===== config.mk =====
export PLATFORM = ihp-sg13g2
export DESIGN_NAME = xxx_frame_buf_flat
export DESIGN_NICKNAME = d
export VERILOG_FILES = /design/src/rtl/xxx_frame_buf_if.sv /design/src/rtl/xxx_frame_buf.sv /design/src/flat_wrapper.sv
export SDC_FILE = /design/constraint.sdc
export NUM_CORES = 1
export LEC_CHECK = 0
export ABC_CLOCK_PERIOD_IN_PS = 2300
export BUFFER_PORTS_ARGS = -buffer_cell sg13g2_buf_2
export CAP_MARGIN = 20
export CELL_PAD_IN_SITES_DETAIL_PLACEMENT = 2
export CELL_PAD_IN_SITES_GLOBAL_PLACEMENT = 2
export CORE_MARGIN = 20
export CORE_UTILIZATION = 40
export CTS_CLUSTER_SIZE = 5
export DETAILED_ROUTE_END_ITERATION = 10
export MAX_ROUTING_LAYER = Metal4
export PLACE_DENSITY = 0.75
export SLEW_MARGIN = 10
export SYNTH_ARGS = -nofsm -noshare
export SYNTH_HDL_FRONTEND = slang
export SYNTH_SLANG_ARGS = --single-unit

===== constraint.sdc =====
create_clock -name clk_cg_i -period 2.3 [get_ports clk_cg_i]
set_clock_uncertainty 0.2 [all_clocks]
set_input_delay 0.46 -clock clk_cg_i [delete_from_list [all_inputs] [get_ports clk_cg_i]]
set_output_delay 0.46 -clock clk_cg_i [all_outputs]
set_load 0.005 [all_outputs]

===== src/rtl/xxx_frame_buf_if.sv =====
// Sample-in / frame-out bundle of the ping-pong frame buffer.
// slave is the buffer's own view; master is the upstream/FFT-side view used by a driver.
interface xxx_frame_buf_if #(
   parameter int DATA_W = 16
) ();
   logic              xxx_dt_valid_i;
   logic              smp_valid_i;
   logic [DATA_W-1:0] smp_data_i;
   logic              out_valid_o;
   logic              out_ready_i;
   logic [DATA_W-1:0] out_data_o;
   logic              out_sop_o;
   logic              out_eop_o;
   logic              ovf_o;
   logic              ovf_sticky_o;

   modport slave (
      input  xxx_dt_valid_i, smp_valid_i, smp_data_i, out_ready_i,
      output out_valid_o, out_data_o, out_sop_o, out_eop_o, ovf_o, ovf_sticky_o
   );

   modport master (
      output xxx_dt_valid_i, smp_valid_i, smp_data_i, out_ready_i,
      input  out_valid_o, out_data_o, out_sop_o, out_eop_o, ovf_o, ovf_sticky_o
   );
endinterface


===== src/rtl/xxx_frame_buf.sv =====
// Two-bank ping-pong frame buffer: packs gated samples into FRAME_LEN frames and
// streams each full frame with sop/eop. Output handshake: a beat moves on out_valid_o & out_ready_i.
module xxx_frame_buf #(
   parameter int FRAME_LEN = 16,
   parameter int DATA_W    = 16
) (
   input  logic                clk_cg_i,
   input  logic                rst_i,
   xxx_frame_buf_if.slave      bus,
   output logic                dbg_rd_state_o
);
   localparam int IDX_W = $clog2(FRAME_LEN);
   localparam logic [IDX_W-1:0] LAST = IDX_W'(FRAME_LEN - 1);

   typedef enum logic {
      ST_IDLE   = 1'b0,
      ST_STREAM = 1'b1
   } rd_state_e;

   rd_state_e         state_q, state_d;
   logic              wr_bank_q, wr_bank_d;
   logic [IDX_W-1:0]  wr_idx_q, wr_idx_d;
   logic              rd_bank_q, rd_bank_d;
   logic [IDX_W-1:0]  rd_idx_q, rd_idx_d;
   logic [1:0]        full_q, full_d;
   logic              out_valid_q, out_valid_d;
   logic [DATA_W-1:0] out_data_q, out_data_d;
   logic              out_sop_q, out_sop_d;
   logic              out_eop_q, out_eop_d;
   logic              ovf_q, ovf_d;
   logic              ovf_sticky_q, ovf_sticky_d;

   logic [DATA_W-1:0] bank_q [2][FRAME_LEN];
   logic              wr_en;
   logic [1:0]        set_full, clr_full;
   logic              smp_req, xfer;
   logic [IDX_W-1:0]  rd_idx_nxt;

   assign smp_req    = bus.smp_valid_i & bus.xxx_dt_valid_i;
   assign xfer       = out_valid_q & bus.out_ready_i;
   assign rd_idx_nxt = rd_idx_q + IDX_W'(1);

   // Write side: the full flag is looked at pre-edge, so a bank freed this cycle still drops.
   always_comb begin
      wr_bank_d    = wr_bank_q;
      wr_idx_d     = wr_idx_q;
      ovf_d        = 1'b0;
      ovf_sticky_d = ovf_sticky_q;
      wr_en        = 1'b0;
      set_full     = 2'b00;
      if (!bus.xxx_dt_valid_i) begin
         wr_idx_d = '0;
      end else if (smp_req) begin
         if (full_q[wr_bank_q]) begin
            ovf_d        = 1'b1;
            ovf_sticky_d = 1'b1;
         end else begin
            wr_en = 1'b1;
            if (wr_idx_q == LAST) begin
               wr_idx_d            = '0;
               wr_bank_d           = ~wr_bank_q;
               set_full[wr_bank_q] = 1'b1;
            end else begin
               wr_idx_d = wr_idx_q + IDX_W'(1);
            end
         end
      end
   end

   // Read side: outputs are registered, so the next word is fetched as the current one transfers.
   always_comb begin
      state_d     = state_q;
      rd_bank_d   = rd_bank_q;
      rd_idx_d    = rd_idx_q;
      out_valid_d = out_valid_q;
      out_data_d  = out_data_q;
      out_sop_d   = out_sop_q;
      out_eop_d   = out_eop_q;
      clr_full    = 2'b00;
      case (state_q)
         ST_IDLE: begin
            if (full_q[rd_bank_q]) begin
               state_d     = ST_STREAM;
               rd_idx_d    = '0;
               out_valid_d = 1'b1;
               out_data_d  = bank_q[rd_bank_q][0];
               out_sop_d   = 1'b1;
               out_eop_d   = 1'b0;
            end
         end
         ST_STREAM: begin
            if (xfer) begin
               if (rd_idx_q == LAST) begin
                  clr_full[rd_bank_q] = 1'b1;
                  rd_bank_d           = ~rd_bank_q;
                  rd_idx_d            = '0;
                  if (full_q[~rd_bank_q]) begin
                     out_data_d = bank_q[~rd_bank_q][0];
                     out_sop_d  = 1'b1;
                     out_eop_d  = 1'b0;
                  end else begin
                     state_d     = ST_IDLE;
                     out_valid_d = 1'b0;
                     out_sop_d   = 1'b0;
                     out_eop_d   = 1'b0;
                  end
               end else begin
                  rd_idx_d   = rd_idx_nxt;
                  out_data_d = bank_q[rd_bank_q][rd_idx_nxt];
                  out_sop_d  = 1'b0;
                  out_eop_d  = (rd_idx_nxt == LAST);
               end
            end
         end
         default: state_d = ST_IDLE;
      endcase
      full_d = (full_q | set_full) & ~clr_full;
   end

   always_ff @(posedge clk_cg_i) begin
      if (rst_i) begin
         state_q      <= ST_IDLE;
         wr_bank_q    <= 1'b0;
         wr_idx_q     <= '0;
         rd_bank_q    <= 1'b0;
         rd_idx_q     <= '0;
         full_q       <= 2'b00;
         out_valid_q  <= 1'b0;
         out_data_q   <= '0;
         out_sop_q    <= 1'b0;
         out_eop_q    <= 1'b0;
         ovf_q        <= 1'b0;
         ovf_sticky_q <= 1'b0;
      end else begin
         state_q      <= state_d;
         wr_bank_q    <= wr_bank_d;
         wr_idx_q     <= wr_idx_d;
         rd_bank_q    <= rd_bank_d;
         rd_idx_q     <= rd_idx_d;
         full_q       <= full_d;
         out_valid_q  <= out_valid_d;
         out_data_q   <= out_data_d;
         out_sop_q    <= out_sop_d;
         out_eop_q    <= out_eop_d;
         ovf_q        <= ovf_d;
         ovf_sticky_q <= ovf_sticky_d;
      end
   end

   // Sample storage carries no reset; stale contents are never read before a full flag is set.
   always_ff @(posedge clk_cg_i) begin
      if (wr_en) begin
         bank_q[wr_bank_q][wr_idx_q] <= bus.smp_data_i;
      end
   end

   assign bus.out_valid_o  = out_valid_q;
   assign bus.out_data_o   = out_data_q;
   assign bus.out_sop_o    = out_sop_q;
   assign bus.out_eop_o    = out_eop_q;
   assign bus.ovf_o        = ovf_q;
   assign bus.ovf_sticky_o = ovf_sticky_q;
   assign dbg_rd_state_o   = state_q;
endmodule

===== src/flat_wrapper.sv =====
// flat-port wrapper written by rule: the top's interface ports become plain ports
module xxx_frame_buf_flat 
#(
   parameter int FRAME_LEN = 16,
   parameter int DATA_W    = 16
)
  (clk_cg_i, rst_i, dbg_rd_state_o, bus_xxx_dt_valid_i, bus_smp_valid_i, bus_smp_data_i, bus_out_ready_i, bus_out_valid_o, bus_out_data_o, bus_out_sop_o, bus_out_eop_o, bus_ovf_o, bus_ovf_sticky_o);
  xxx_frame_buf_if #(.DATA_W(DATA_W)) bus_i ();
  input  logic clk_cg_i;
  input  logic rst_i;
  output logic dbg_rd_state_o;
  input wire logic [$bits(bus_i.xxx_dt_valid_i)-1:0] bus_xxx_dt_valid_i;
  input wire logic [$bits(bus_i.smp_valid_i)-1:0] bus_smp_valid_i;
  input wire logic [$bits(bus_i.smp_data_i)-1:0] bus_smp_data_i;
  input wire logic [$bits(bus_i.out_ready_i)-1:0] bus_out_ready_i;
  output wire logic [$bits(bus_i.out_valid_o)-1:0] bus_out_valid_o;
  output wire logic [$bits(bus_i.out_data_o)-1:0] bus_out_data_o;
  output wire logic [$bits(bus_i.out_sop_o)-1:0] bus_out_sop_o;
  output wire logic [$bits(bus_i.out_eop_o)-1:0] bus_out_eop_o;
  output wire logic [$bits(bus_i.ovf_o)-1:0] bus_ovf_o;
  output wire logic [$bits(bus_i.ovf_sticky_o)-1:0] bus_ovf_sticky_o;
  assign bus_i.xxx_dt_valid_i = bus_xxx_dt_valid_i;
  assign bus_i.smp_valid_i = bus_smp_valid_i;
  assign bus_i.smp_data_i = bus_smp_data_i;
  assign bus_i.out_ready_i = bus_out_ready_i;
  assign bus_out_valid_o = bus_i.out_valid_o;
  assign bus_out_data_o = bus_i.out_data_o;
  assign bus_out_sop_o = bus_i.out_sop_o;
  assign bus_out_eop_o = bus_i.out_eop_o;
  assign bus_ovf_o = bus_i.ovf_o;
  assign bus_ovf_sticky_o = bus_i.ovf_sticky_o;
  xxx_frame_buf #(.FRAME_LEN(FRAME_LEN), .DATA_W(DATA_W)) u_core (.clk_cg_i(clk_cg_i), .rst_i(rst_i), .bus(bus_i), .dbg_rd_state_o(dbg_rd_state_o));
endmodule

### Yosys cells after proc, flatten, opt, wreduce, memory -nomap -nowiden

Memories as Yosys holds them, arrays and structs flattened. A register that Yosys moved wholly into a read port is not among the register bits.
Index checks and enable logic that the tools add are counted.

| cells by class | value |
|---|---|
| add/sub/neg operators | 2 |
| magnitude comparators | 8 |
| equal/unequal tests | 8 |
| multiplexer cells | 57 |
| bitwise logic cells | 13 |
| reduce and logical (&&, ||, !) cells | 12 |

Operators with widths:

| operator | count |
|---|---|
| $mux W256 | 1 |
| $mux W16 | 7 |
| $bmux W16 S4 | 1 |
| $demux W16 S4 | 1 |
| $pmux W16 S2 | 1 |
| $mux W1 | 28 |
| $mux W4 | 4 |
| $mux W2 | 7 |
| $eq A4 B4 Y1 const B | 3 |
| $ge A5 B5 Y1 const B | 2 |
| $not A4 Y5 | 2 |
| $reduce_and A3 Y1 | 3 |
| $add A4 B1 Y4 const B | 2 |
| $pmux W1 S2 | 4 |
| $pmux W4 S2 | 1 |
| $reduce_and A4 Y1 | 2 |
| $lt A1 B2 Y1 const B | 3 |
| $ne A2 B2 Y1 const B | 3 |
| $not A1 Y1 | 6 |
| $lt A5 B1 Y1 const B | 1 |
| $reduce_and A2 Y1 | 2 |
| $logic_and A1 B1 Y1 | 3 |
| $ne A3 B3 Y1 const B | 1 |
| $reduce_or A3 Y1 | 1 |
| 8 further kinds | 11 |

| word-level totals | value |
|---|---|
| bits in registers | 34 |
| RAM bits | 512 |
| input bits | 21 |
| word-level logic and storage cells | 113 |
| memories kept | 1 |

Memories:

| name | words | bits a word | rd ports | clocked after Yosys merged registers in | wr ports | line | RTL |
|---|---|---|---|---|---|---|---|
| u_core.bank_q | 2 | 256 | 2 | 1 | 1 | xxx_frame_buf.sv:33 | `logic [DATA_W-1:0] bank_q [2][FRAME_LEN];` |

### Logic depth before layout (Yosys ltp)

Gate-level depths: netlist of the first run.

| depth | value |
|---|---|
| depth in word-level cells | 10 |
| gate-level depth with buffers | 11 |

### Worst setup path before layout of the first run

No wires, ideal clock.

| timing | value |
|---|---|
| path type | input-to-reg |
| from | input bus_smp_valid_i |
| to | register u_core.full_q[1] |
| library setup time | 0.140 ns |
| data arrival time | 1.437 ns |
| data required time | 1.960 ns |
| path slack | 0.523 ns |
| stages on the path | 9 |
| buffers on the path | 4 |
| cell sequence | nand2_1 -> or4_1 -> buf_4 -> or2_1 -> buf_4 -> or2_1 -> buf_8 -> buf_8 -> a221oi_1 |

| between the ends | value |
|---|---|
| cells in the longest elaborated chain, start to end | 5 |

Ends and longest elaborated chain:

| element | line | RTL |
|---|---|---|
| start, declared | flat_wrapper.sv:13 | `input wire logic [$bits(bus_i.smp_valid_i)-1:0] bus_smp_valid_i;` |
| $and A1 B1 Y1 | xxx_frame_buf.sv:39 | `assign smp_req = bus.smp_valid_i & bus.xxx_dt_valid_i;` |
| $mux W2 | xxx_frame_buf.sv:53 | `end else if (smp_req) begin` |
| $mux W2 | xxx_frame_buf.sv:51 | `if (!bus.xxx_dt_valid_i) begin` |
| $or A2 B2 Y2 | xxx_frame_buf.sv:117 | `full_d = (full_q \| set_full) & ~clr_full;` |
| $and A2 B2 Y2 | xxx_frame_buf.sv:117 |  |
| end signal, assigned | xxx_frame_buf.sv:140 | `full_q <= full_d;` |
| end, declared | xxx_frame_buf.sv:25 | `logic [1:0] full_q, full_d;` |

Every way passes these cells.
A chain may end at the register's enable or synchronous reset.

### Worst setup path after layout of the first run

| timing | value |
|---|---|
| from | register u_core.rd_idx_q[1] |
| to | register u_core.out_data_q[12], in the netlist u_core.bus.out_data_o[12] |

| between the ends | value |
|---|---|
| cells in the longest elaborated chain, start to end | 8 |
| elaborated cells between the ends (all ways) | 11 |

Ends and longest elaborated chain:

| element | line | RTL |
|---|---|---|
| start, declared | xxx_frame_buf.sv:24 | `logic [IDX_W-1:0] rd_idx_q, rd_idx_d;` |
| start signal, assigned | xxx_frame_buf.sv:139 | `rd_idx_q <= rd_idx_d;` |
| $add A4 B1 Y4 | xxx_frame_buf.sv:41 | `assign rd_idx_nxt = rd_idx_q + IDX_W'(1);` |
| $not A4 Y5 (implied by the code) | xxx_frame_buf.sv:109 | `out_data_d = bank_q[rd_bank_q][rd_idx_nxt];` |
| $bmux W16 S4 | xxx_frame_buf.sv:109 |  |
| $mux W16 (implied by the code) (2 in series) | xxx_frame_buf.sv:109 |  |
| $mux W16 | xxx_frame_buf.sv:93 | `if (rd_idx_q == LAST) begin` |
| $mux W16 | xxx_frame_buf.sv:92 | `if (xfer) begin` |
| $pmux W16 S2 | xxx_frame_buf.sv:80 | `case (state_q)` |
| end signal, assigned | xxx_frame_buf.sv:142 | `out_data_q <= out_data_d;` |
| end, declared | xxx_frame_buf.sv:27 | `logic [DATA_W-1:0] out_data_q, out_data_d;` |

Several ways; a longest one is shown, not always the timed one. The select of a mux whose other input is x is not followed.

==> metrics.log, run 1 <==
INFO  metric grt_pass1_wl = 178000 µm
INFO  metric critical_path_required = 2300 ps
INFO  metric slowest_delay = between 300 and 400 ps
INFO  metric cap_violations = 0
INFO  metric route.detailed.drc = 0
INFO  metric critical_path.max_fanout = 8
INFO  metric maxSlewHeadroom = 0.813
INFO  metric final_layout_size_suffix_gt1_frac = 0.109
INFO  metric post-dp-hpwl = around 94000 µm
INFO  metric r2r_start = u_core.rd_idx_q[1]
INFO  metric final_hold_viol_count = 0
INFO  metric finalWorstPathRequiredPeriod = 2150 ps
INFO  metric core.rowCount = 91
INFO  metric critPathSlowestCell = sg13g2_buf_1
INFO  metric number_of_max_fanout_violations_in_the_final_report = 1
INFO  metric timing.setup.critical_path_class = flip-flop to flip-flop
INFO  metric fill_cells = 6848
INFO  metric critical_path.reg2reg.endpoint = u_core.bus.out_data_o[12]
INFO  metric ys_ff_latch = approximately 550
INFO  metric setup-violations-final = 0
INFO  metric place.gp.congestion = 0.584
INFO  metric finalCritPeriodShare = 0.933
INFO  metric synthFlopType = sg13g2_dfrbpq_1
INFO  metric die_area = between 150000 and 200000 µm²
INFO  metric synth_top_area_cell = sg13g2_dfrbpq_1
INFO  metric total_iterations_of_the_first_detailed_routing_run = 4
INFO  metric synth_warnings = 1
INFO  metric ctsRootBufferMaster = sg13g2_buf_16
INFO  metric ctsResizeCount = 0
INFO  metric post_drt_wl_per_cell = 42.7 µm
INFO  metric detail_route.wirelength = 123000 µm
INFO  metric cts_buffers = 127
INFO  metric cts.path.max_buffers = 3
INFO  metric grt_max_degree = 17
INFO  metric worstRegToRegCells = 9
INFO  metric boundaryPins = 43
INFO  metric post_synthesis_cell_type_count = 32
INFO  metric yosys.area.top_type_share = 0.555
INFO  metric cts_tree = built
INFO  metric tns = 0 ps
INFO  metric cpMostUsedCell = sg13g2_a221oi_1
INFO  metric dp_slack = 136 ps
INFO  metric hold-worst-slack = 96.2 ps
INFO  metric cp-end-kind = flip-flop
INFO  metric yosys.cell_count.top_type = sg13g2_mux2_1
INFO  metric initial_antenna_violation_count = 1
INFO  metric chipHeight = 387 µm
INFO  metric timing.final.ws_setup = 153 ps
INFO  metric core = 119000 µm²
INFO  metric number_of_global_route_vias_before_repair = 20400
INFO  metric syn_area = 48300 µm²
INFO  metric critical_path_cell_count = 9
INFO  metric tritoncts_num_sinks = 547
INFO  metric utilization = 0.495
INFO  metric cts_hold_repair.buffers = 0
INFO  metric power_density = 431 nW/µm²
INFO  metric via_count = approximately 18000
INFO  metric crit_path_arrival_time = roughly 2200 ps
INFO  metric worstMarginPinSlew = 468 ps
INFO  metric route.detailed.vias_per_inst = around 6.2
INFO  metric rrSetupSlack = 150 ps
INFO  metric timing.hold.worst.class = flip-flop to flip-flop
INFO  metric cp_num_buf_inv = 3
INFO  metric netlist_top_cells_count = sg13g2_mux2_1 (604), sg13g2_dfrbpq_1 (547), sg13g2_buf_1 (93)
INFO  metric clock_tree.htree_level_count = 4
INFO  metric floorplan.initialDensity = 0.404
INFO  metric grt_setup_unrepaired = no
INFO  metric placement.io_buffers = 42
INFO  metric syn_area_per_cell = 23.7 µm²
INFO  metric drv_slew = 0
INFO  metric syn_inst = 2035
INFO  metric num-nets-final = 2889
INFO  metric drt-initial-drc-count = 843
INFO  metric ys_top_cells_by_area = sg13g2_dfrbpq_1 (56%), sg13g2_mux2_1 (23%), sg13g2_mux4_1 (5.0%), sg13g2_buf_4 (1.6%), sg13g2_buf_1 (1.4%)
INFO  metric kind_of_cell_with_the_highest_combined_delay_on_the_critical_path = compound AO/OA/AOI/OAI gates
INFO  metric max-vdd-ir-drop = between 0.01 and 0.015 V
INFO  metric failed_checks = fanout limit
INFO  metric antenna_cells = 0
INFO  metric multi_input_comb_area = approximately 19000 µm²
INFO  metric timing.critical_path.cells = buf_8 > buf_4 > nor2_1 > buf_1 > a221oi_1 > a21o_1 > a22oi_1 > nand2_1 > a221oi_1
INFO  metric final-seq-area = 26800 µm²
INFO  metric last_element_of_the_critical_path = u_core.bus.out_data_o[12]
INFO  metric setup.worst_path.start = u_core.rd_idx_q[1]
INFO  metric cts.clk_slew.worst_paths = 30 ps
INFO  metric taps = 0
INFO  metric ys_seq_area_frac = 0.555
INFO  metric power.leakage = slightly above 4000 nW
INFO  metric grt.overflow.total = 0
INFO  metric clk-insertion-delay-late = 360 ps
INFO  metric run_status = finished, violations left
INFO  metric cp-start-kind = flip-flop
INFO  metric die_x = 387 µm
INFO  metric detail-route-antenna-nets = 0
INFO  metric timing.hold.worst_path_depth = 2
INFO  metric postCtsSetupRepairBufs = 0
INFO  metric area_growth = 22.4%
INFO  metric timing.fmax = 466 MHz
INFO  metric groute.usage.overall = 0.147
## worst reg2reg max path, stage delays in order, from the launching register on
cell and delay [ps]:
sg13g2_dfrbpq_1 230, sg13g2_buf_8 120, sg13g2_buf_4 110, sg13g2_nor2_1 190
sg13g2_buf_1 340, sg13g2_a221oi_1 150, sg13g2_a21o_1 190, sg13g2_a22oi_1 130
sg13g2_nand2_1 160, sg13g2_a221oi_1 190
## per-stage QoR
step | total power, mW | instance area [µm²] | std cells
final | 25.5 | 59100 | 2869
after global routing | 26.0 | 59100 | 2869
after CTS | 25.5 | 59100 | 2869
after detailed placement | 14.0 | 53200 | 2739
after global placement | 13.9 | 53200 | 2739
after floorplan | 13.7 | 52200 | 2581
## placed cells by master (no fill, tap or decap), types with 3 or more instances in the layout
cell type / n
sg13g2_mux2_1: 604
sg13g2_nor2b_1: 13
sg13g2_nand3_1: 36
sg13g2_dfrbpq_1: 547
sg13g2_tiehi: 547
sg13g2_and2_1: 22
sg13g2_xnor2_1: 9
sg13g2_a221oi_1: 45
sg13g2_a22oi_1: 40
sg13g2_or4_1: 3
sg13g2_nor3_1: 15
sg13g2_buf_4: 38
sg13g2_buf_8: 16
sg13g2_nand4_1: 10
sg13g2_nor2_2: 5
sg13g2_nor2_1: 66
sg13g2_o21ai_1: 73
sg13g2_or2_1: 4
sg13g2_mux4_1: 63
sg13g2_nor4_1: 9
sg13g2_buf_1: 222
sg13g2_nand2b_1: 54
sg13g2_nand2_1: 74
sg13g2_buf_2: 123
sg13g2_buf_16: 129
sg13g2_a21oi_1: 58
sg13g2_a21o_1: 17
sg13g2_inv_1: 18
## cells by family (layout without fill, tap and decap cells)
kind of cell    Yosys count  after routing  synth area share
compound gates          233            233            0.0516
xor+xnor                  9              9           0.00271
simple gates            320            320            0.0570
buf+inv                 258            546            0.0567
mux                     667            667             0.277
other cells               1            547          0.000150
flops                   547            547             0.555
## power by group
| group | internal (mW) | total (mW) | switching (mW) |
|---|---|---|---|
| Clock | 8.14 | 11.6 | 3.45 |
| Sequential | 13.2 | 13.2 | 0.0873 |
| Combinational | 0.254 | 0.659 | 0.404 |
| Total | 21.5 | 25.5 | 3.94 |
## flip-flops by register name, summed over array words and instances (netlist names), named ones only
register	flops
u_core.rd_idx_q	4
u_core.bank_q	512
u_core.full_q	2
u_core.wr_idx_q	4
u_core.bus.ovf_sticky_o	1
u_core.rd_bank_q	1
u_core.wr_bank_q	1
u_core.bus.ovf_o	1
u_core.bus.out_valid_o	1
u_core.bus.out_sop_o	1
u_core.bus.out_eop_o	1
u_core.dbg_rd_state_o	1
u_core.bus.out_data_o	16
## worst min-delay path by stage
stage | endpoint | from | slack, ps
finish | u_core.bus.ovf_sticky_o | u_core.bus.ovf_sticky_o | 100
global placement | u_core.bus.out_data_o[8] | u_core.bus.out_data_o[8] | 80
CTS | u_core.bank_q[0][129] | bus_smp_data_i[1] | 100
detailed placement | u_core.bus.ovf_sticky_o | u_core.bus.ovf_sticky_o | 100
global route | u_core.bank_q[1][105] | bus_smp_data_i[9] | 50
floorplan | u_core.bus.out_data_o[8] | u_core.bus.out_data_o[8] | 70
## metal layers
metal,routed length [µm],share of wire,vias up,GRT usage
Metal5,0,0,-,-
Metal4,2220,0.018,0,0.00193
Metal3,55700,0.45,246,0.176
Metal2,64700,0.53,8704,0.255
Metal1,-,-,8953,-
## final cells by class
cell class / count / area share
Timing Repair Buffer: 398 / 0.0615
Clock buffer: 130 / 0.0994
Sequential cell: 547 / 0.453
Inverter: 18 / 0.00166
Tie cell: 547 / 0.0672
Multi-Input combinational cell: 1229 / 0.317
(Power assumes the default switching activity.)
==> inputs of run 2 (changes only) <==
--- a/config.mk
+++ b/config.mk
@@ -10,6 +10,7 @@
 export CAP_MARGIN = 20
 export CELL_PAD_IN_SITES_DETAIL_PLACEMENT = 2
 export CELL_PAD_IN_SITES_GLOBAL_PLACEMENT = 2
+export CORE_ASPECT_RATIO = 1.25
 export CORE_MARGIN = 20
 export CORE_UTILIZATION = 40
 export CTS_CLUSTER_SIZE = 5
==> run 2 against run 1 <==
Effect of this change:
- the run still ends with fanout limit unresolved
- critical path depth down 3
- maximum frequency decreased by 0.50%
- global-route usage rose by 0.21 points
- combinational power rose by 4.4%
- first-iteration DRC count rose by 24%
- flip-flop and latch count unchanged
- power hardly changed
- count of clock-buffer cells in the layout unchanged
- sequential share of layout area down 0.053 points
- highest routed layer unchanged
==> metrics.log, run 2 (synthesis gave the netlist of run 1 again) <==
INFO  metric run_status = finished, violations left
INFO  metric failed_checks = fanout limit
INFO  metric tritoncts_num_sinks = roughly 550
INFO  metric cts.clk_slew.worst_paths = about 20 ps
INFO  metric cts_hold_repair.buffers = 0
INFO  metric power_density = 431 nW/µm²
INFO  metric drt-initial-drc-count = 1043
INFO  metric cp-end-kind = flip-flop
INFO  metric grt_pass1_wl = 180000 µm
INFO  metric metal4WireLength = 4380 µm
INFO  metric via_count = 18400
INFO  metric finalCritPeriodShare = 0.938
INFO  metric final-seq-area = 26800 µm²
INFO  metric boundaryPins = 43
INFO  metric final_layout_size_suffix_gt1_frac = 0.107
INFO  metric cp-start-kind = flip-flop
INFO  metric placement.io_buffers = 42
INFO  metric timing.setup.critical_path_class = flip-flop to flip-flop
INFO  metric clk-insertion-delay-late = 350 ps
INFO  metric cap_violations = 0
INFO  metric cts_tree = built
INFO  metric drv_slew = 0
INFO  metric mostFrequentLayoutCells = sg13g2_mux2_1 (603), sg13g2_tiehi (547), sg13g2_dfrbpq_1 (546)
INFO  metric power.leakage = 4160 nW
INFO  metric final_hold_viol_count = 0
INFO  metric post-dp-hpwl = around 96000 µm
INFO  metric tns = 0 ps
INFO  metric chipHeight = ~430 µm
INFO  metric detail_route.wirelength = 125000 µm
INFO  metric final_common_cell = sg13g2_mux2_1
INFO  metric finalWorstPathRequiredPeriod = 2160 ps
INFO  metric largest_register_ff_count = 512
INFO  metric number_of_global_route_vias_before_repair = 20200
INFO  metric fill_cells = a little under 7000
INFO  metric critical_path_required = 2330 ps
INFO  metric ctsRootBufferMaster = sg13g2_buf_16
INFO  metric cts.path.max_buffers = 3
INFO  metric antenna_cells = 0
INFO  metric place.gp.congestion = 0.601
INFO  metric maxSlewHeadroom = 0.840
INFO  metric worstMarginPinSlew = 402 ps
INFO  metric groute.usage.overall = 0.149
INFO  metric metal2_layer_wirelength_in_the_final_routing = between 70000 and 80000 µm
INFO  metric total_iterations_of_the_first_detailed_routing_run = 5
INFO  metric timing.fmax = 463 MHz
INFO  metric dp_slack = 49.2 ps
INFO  metric route.detailed.vias_per_inst = 6.39
INFO  metric taps = 0
INFO  metric critical_path.max_fanout = 7
INFO  metric grt_setup_unrepaired = no
INFO  metric grt.overflow.total = 0
INFO  metric dr_wl_metal3 = 50400 µm
INFO  metric multi_input_comb_area = 18700 µm²
INFO  metric route.detailed.drc = 0
INFO  metric number_of_max_fanout_violations_in_the_final_report = 1
INFO  metric timing.hold.worst.class = flip-flop to flip-flop
INFO  metric core.rowCount = 102
INFO  metric die_area = 150000 µm²
INFO  metric post_drt_wl_per_cell = 43.6 µm
INFO  metric initial_antenna_violation_count = 0
INFO  metric clock_tree.htree_level_count = 4
INFO  metric crit_path_arrival_time = 2180 ps
INFO  metric largest-register = u_core.bank_q
INFO  metric cts_buffers = 127
INFO  metric timing.final.ws_setup = 142 ps
INFO  metric area_growth = 22.6%
INFO  metric detail-route-antenna-nets = 0
INFO  metric die_x = 351 µm
INFO  metric grt_max_degree = 17
INFO  metric floorplan.initialDensity = 0.403
INFO  metric core = around 120000 µm²
INFO  metric num-nets-final = 2897
INFO  metric max-vdd-ir-drop = approximately 0.012 V
INFO  metric setup-violations-final = 0
-- run 2: changes by cell type in the layout (fill, tap and decap cells not counted), sizes merged --
cell and delta:
buf +8
-- run 2: worst paths after layout --
kind              slack, ps  cells past startpoint                   end            startpoint
setup / recovery        140                      6   u_core.bank_q[0][3]      u_core.wr_bank_q
hold / removal          100                      2  u_core.bus.out_eop_o  u_core.bus.out_eop_o
setup reg to reg        140                      6   u_core.bank_q[0][3]      u_core.wr_bank_q
hold reg to reg         100                      2  u_core.bus.out_eop_o  u_core.bus.out_eop_o
-- run 2: repair_timing --
| item | 4_1_cts | 5_1_grt |
|---|---|---|
| setup buffers | 0 | 0 |
| pin swaps | 0 | 1 |
| endpoints found under the setup margin | 7 | 27 |
| resized for setup | 1 | 4 |
-- run 2: power breakdown --
group	switching (mW)	total, mW	internal [mW]
logic	0.424	0.688	0.264
registers	0.0914	13.2	13.2
clock network	3.44	11.6	8.14
total	3.96	25.5	21.6
-- run 2: per-layer routing --
metal,GRT usage,share of wire,vias up
Metal2,0.278,0.56,9063
Metal3,0.158,0.40,345
Metal1,-,-,8987
Metal4,0.00826,0.035,0
Metal5,-,0,-
-- run 2: critical path, cell delays in order (launching register included) --
cell,delay (ps)
sg13g2_dfrbpq_1,330
sg13g2_mux2_2,330
sg13g2_or4_1,290
sg13g2_or2_1,170
sg13g2_nor2_1,230
sg13g2_buf_1,260
sg13g2_mux2_1,210
-- run 2: final cells by class --
cell class / count / share of cell area
clock buffer: 130 / 0.0993
inverter: 18 / 0.00166
multi-input combinational: 1229 / 0.317
sequential: 547 / 0.453
tie: 547 / 0.0671
timing repair buffer: 406 / 0.0624
-- run 2: stage by stage --
step / power, mW / utilization / area, µm² / hold slack [ps] / cells
floorplan: 13.7 / - / 52200 / 70.2 / 2581
global placement: 14.0 / 0.445 / 53300 / 97.3 / 2746
detailed placement: 14.0 / 0.445 / 53300 / 102 / 2747
CTS: 25.5 / 0.494 / 59200 / 79.2 / 2877
global route: 26.0 / 0.494 / 59200 / 77.4 / 2877
finish: 25.5 / 0.494 / 59200 / 105 / 2877
==> inputs of run 3 (changes only) <==
--- a/config.mk
+++ b/config.mk
@@ -16,7 +16,7 @@
 export CTS_CLUSTER_SIZE = 5
 export DETAILED_ROUTE_END_ITERATION = 10
 export MAX_ROUTING_LAYER = Metal4
-export PLACE_DENSITY = 0.75
+export PLACE_DENSITY = 0.68
 export SLEW_MARGIN = 10
 export SYNTH_ARGS = -nofsm -noshare
 export SYNTH_HDL_FRONTEND = slang
==> run 3 against run 2 <==
Effect of this change:
- the run still ends with fanout limit unresolved
- setup slack lost 9.2 ps
- count of clock-buffer cells in the layout is the same
- final area grew 0.16%
- global-route usage grew 0.15 points
- critical path type unchanged
- die area is the same
- clock power is essentially flat
- register-to-register slack is essentially flat
- sequential power is essentially flat
- power is essentially flat
- core utilization grew 0.080 points
- combinational power shrank 2%
- non-clock buffer count grew 4
- highest routed layer unchanged
==> metrics.log, run 3 (synthesis gave the netlist of run 1 again) <==
INFO  metric run_status = finished, violations left
INFO  metric failed_checks = fanout limit
INFO  metric via_count = 18200
INFO  metric cts_tree = built
INFO  metric die_x = between 300 and 400 µm
INFO  metric timing.fmax = 461 MHz
INFO  metric largest-register = u_core.bank_q
INFO  metric route.detailed.drc = 0
INFO  metric mostFrequentLayoutCells = sg13g2_mux2_1 (604), sg13g2_dfrbpq_1 (547), sg13g2_tiehi (547)
INFO  metric final_common_cell = sg13g2_mux2_1
INFO  metric metal3_usage = 0.160
INFO  metric maxSlewHeadroom = 0.824
INFO  metric grt_pass1_wl = around 180000 µm
INFO  metric grt.overflow.total = 0
INFO  metric rrSetupSlack = 130 ps
INFO  metric place.gp.congestion = ~0.61
INFO  metric tns = 0 ps
INFO  metric kind_of_cell_with_the_highest_combined_delay_on_the_critical_path = buffers and inverters
INFO  metric use_metal2 = 0.286
INFO  metric cts_buffers = 127
INFO  metric largest_register_ff_count = 512
INFO  metric last_element_of_the_critical_path = u_core.bus.out_data_o[6]
INFO  metric timing.setup.critical_path_class = flip-flop to flip-flop
INFO  metric drv_slew = 0
INFO  metric detail-route-antenna-nets = 0
INFO  metric drt-initial-drc-count = 897
INFO  metric power.leakage = 4140 nW
INFO  metric detail_route.wirelength = 126000 µm
INFO  metric utilization = 0.495
INFO  metric setup-violations-final = 0
INFO  metric worstRegToRegCells = 9
INFO  metric cap_violations = 0
INFO  metric core.rowCount = a little over 100
INFO  metric cts.clk_slew.worst_paths = 20 ps
INFO  metric use_metal4 = 0.00318
INFO  metric postLayoutCellArea = 59300 µm²
INFO  metric slowest_delay = 290 ps
INFO  metric initial_antenna_violation_count = 1
INFO  metric cp-end-kind = flip-flop
INFO  metric ctsRootBufferMaster = sg13g2_buf_16
INFO  metric critPathSlowestCell = sg13g2_nand4_1
INFO  metric die_area = 150000 µm²
INFO  metric grt_max_degree = 17
INFO  metric placed_cells = 2751
INFO  metric critical_path_required = 2310 ps
INFO  metric area_growth = 22.8%
INFO  metric cts.path.max_buffers = 3
INFO  metric num-nets-final = 2901
INFO  metric cp_num_buf_inv = 5
INFO  metric cpMostUsedCell = sg13g2_buf_2
INFO  metric placement.cell_area = 53400 µm²
INFO  metric hold-worst-slack = 102 ps
INFO  metric boundaryPins = 43
INFO  metric power_density = 431 nW/µm²
INFO  metric post_drt_wl_per_cell = 43.8 µm
INFO  metric number_of_global_route_vias_before_repair = 20100
INFO  metric total_iterations_of_the_first_detailed_routing_run = 4
INFO  metric placement.io_buffers = 42
INFO  metric post-dp-hpwl = 97700 µm
INFO  metric timing.final.ws_setup = 133 ps
INFO  metric groute.usage.overall = 0.150
INFO  metric postCtsSetupRepairBufs = 0
INFO  metric finalWorstPathRequiredPeriod = 2170 ps
INFO  metric number_of_max_fanout_violations_in_the_final_report = 1
INFO  metric final_hold_viol_count = 0
INFO  metric crit_path_arrival_time = roughly 2200 ps
INFO  metric critical_path.reg2reg.endpoint = u_core.bus.out_data_o[6]
INFO  metric setup.worst_path.start = u_core.rd_idx_q[0]
INFO  metric most_used_routing_layer_in_global_routing = Metal2
INFO  metric tritoncts_num_sinks = 547
INFO  metric timing.hold.worst.class = flip-flop to flip-flop
INFO  metric dp_slack = -165 ps
INFO  metric core = 120000 µm²
INFO  metric layout.cells.non_filler = 2881
INFO  metric floorplan.initialDensity = 0.403
INFO  metric p_total = 25.5 mW
INFO  metric max-vdd-ir-drop = 0.0112 V
INFO  metric clk-insertion-delay-late = roughly 360 ps
INFO  metric timing.critical_path.cells = buf_2 > buf_2 > buf_1 > nor2_1 > o21ai_1 > buf_2 > nand4_1 > buf_4 > a221oi_1
INFO  metric final_layout_size_suffix_gt1_frac = 0.108
INFO  metric worstMarginPinSlew = 442 ps
INFO  metric finalCritPeriodShare = 0.942
INFO  metric critical_path_cell_count = 9
INFO  metric grt_setup_unrepaired = no
INFO  metric r2r_start = u_core.rd_idx_q[0]
INFO  metric cp-start-kind = flip-flop
INFO  metric route.detailed.vias_per_inst = 6.32
INFO  metric critical_path.max_fanout = 8
INFO  metric chipHeight = 428 µm
INFO  metric clock_tree.htree_level_count = 4
INFO  metric antenna_cells = 0
INFO  metric fill_cells = 6975
INFO  metric taps = 0
run 3: how the worst min path moves through the flow:
stage,from,endpoint,depth (start not counted)
finish,u_core.bus.ovf_sticky_o,u_core.bus.ovf_sticky_o,2
global placement,u_core.bus.ovf_sticky_o,u_core.bus.ovf_sticky_o,2
detailed placement,u_core.bus.ovf_sticky_o,u_core.bus.ovf_sticky_o,2
floorplan,u_core.bus.out_data_o[8],u_core.bus.out_data_o[8],2
global route,rst_i,u_core.rd_bank_q,2
CTS,rst_i,u_core.rd_bank_q,2
run 3: worst min-delay path, stage by stage (launching register included):
cell and delay (ps):
sg13g2_dfrbpq_1 170, sg13g2_nand2b_1 40, sg13g2_nand2b_1 50
run 3: where the power goes:
part	internal, mW	switching, mW	total, mW
Sequential	13.2	0.0848	13.2
Clock	8.14	3.48	11.6
Combinational	0.267	0.408	0.675
run 3: final cells by class:
class | count | area [µm²] | share of cell area
sequential | 547 | 26800 | 0.452
multi-input combinational | 1229 | 18700 | 0.316
clock buffer | 130 | 5880 | 0.0991
tie | 547 | 3970 | 0.0670
timing repair buffer | 410 | 3800 | 0.0641
inverter | 18 | 98.0 | 0.00165
run 3: metal layers:
metal   vias to the layer above  wire length, µm
Metal2                     8924            72300
Metal4                        0             3060
Metal3                      290            50700
Metal1                     8993                -
Metal5                        -                0
run 3: what timing repair did:
item,4_1_cts,5_1_grt
endpoints found under the setup margin,0,13
resized for setup,0,2
hold buffers,0,0
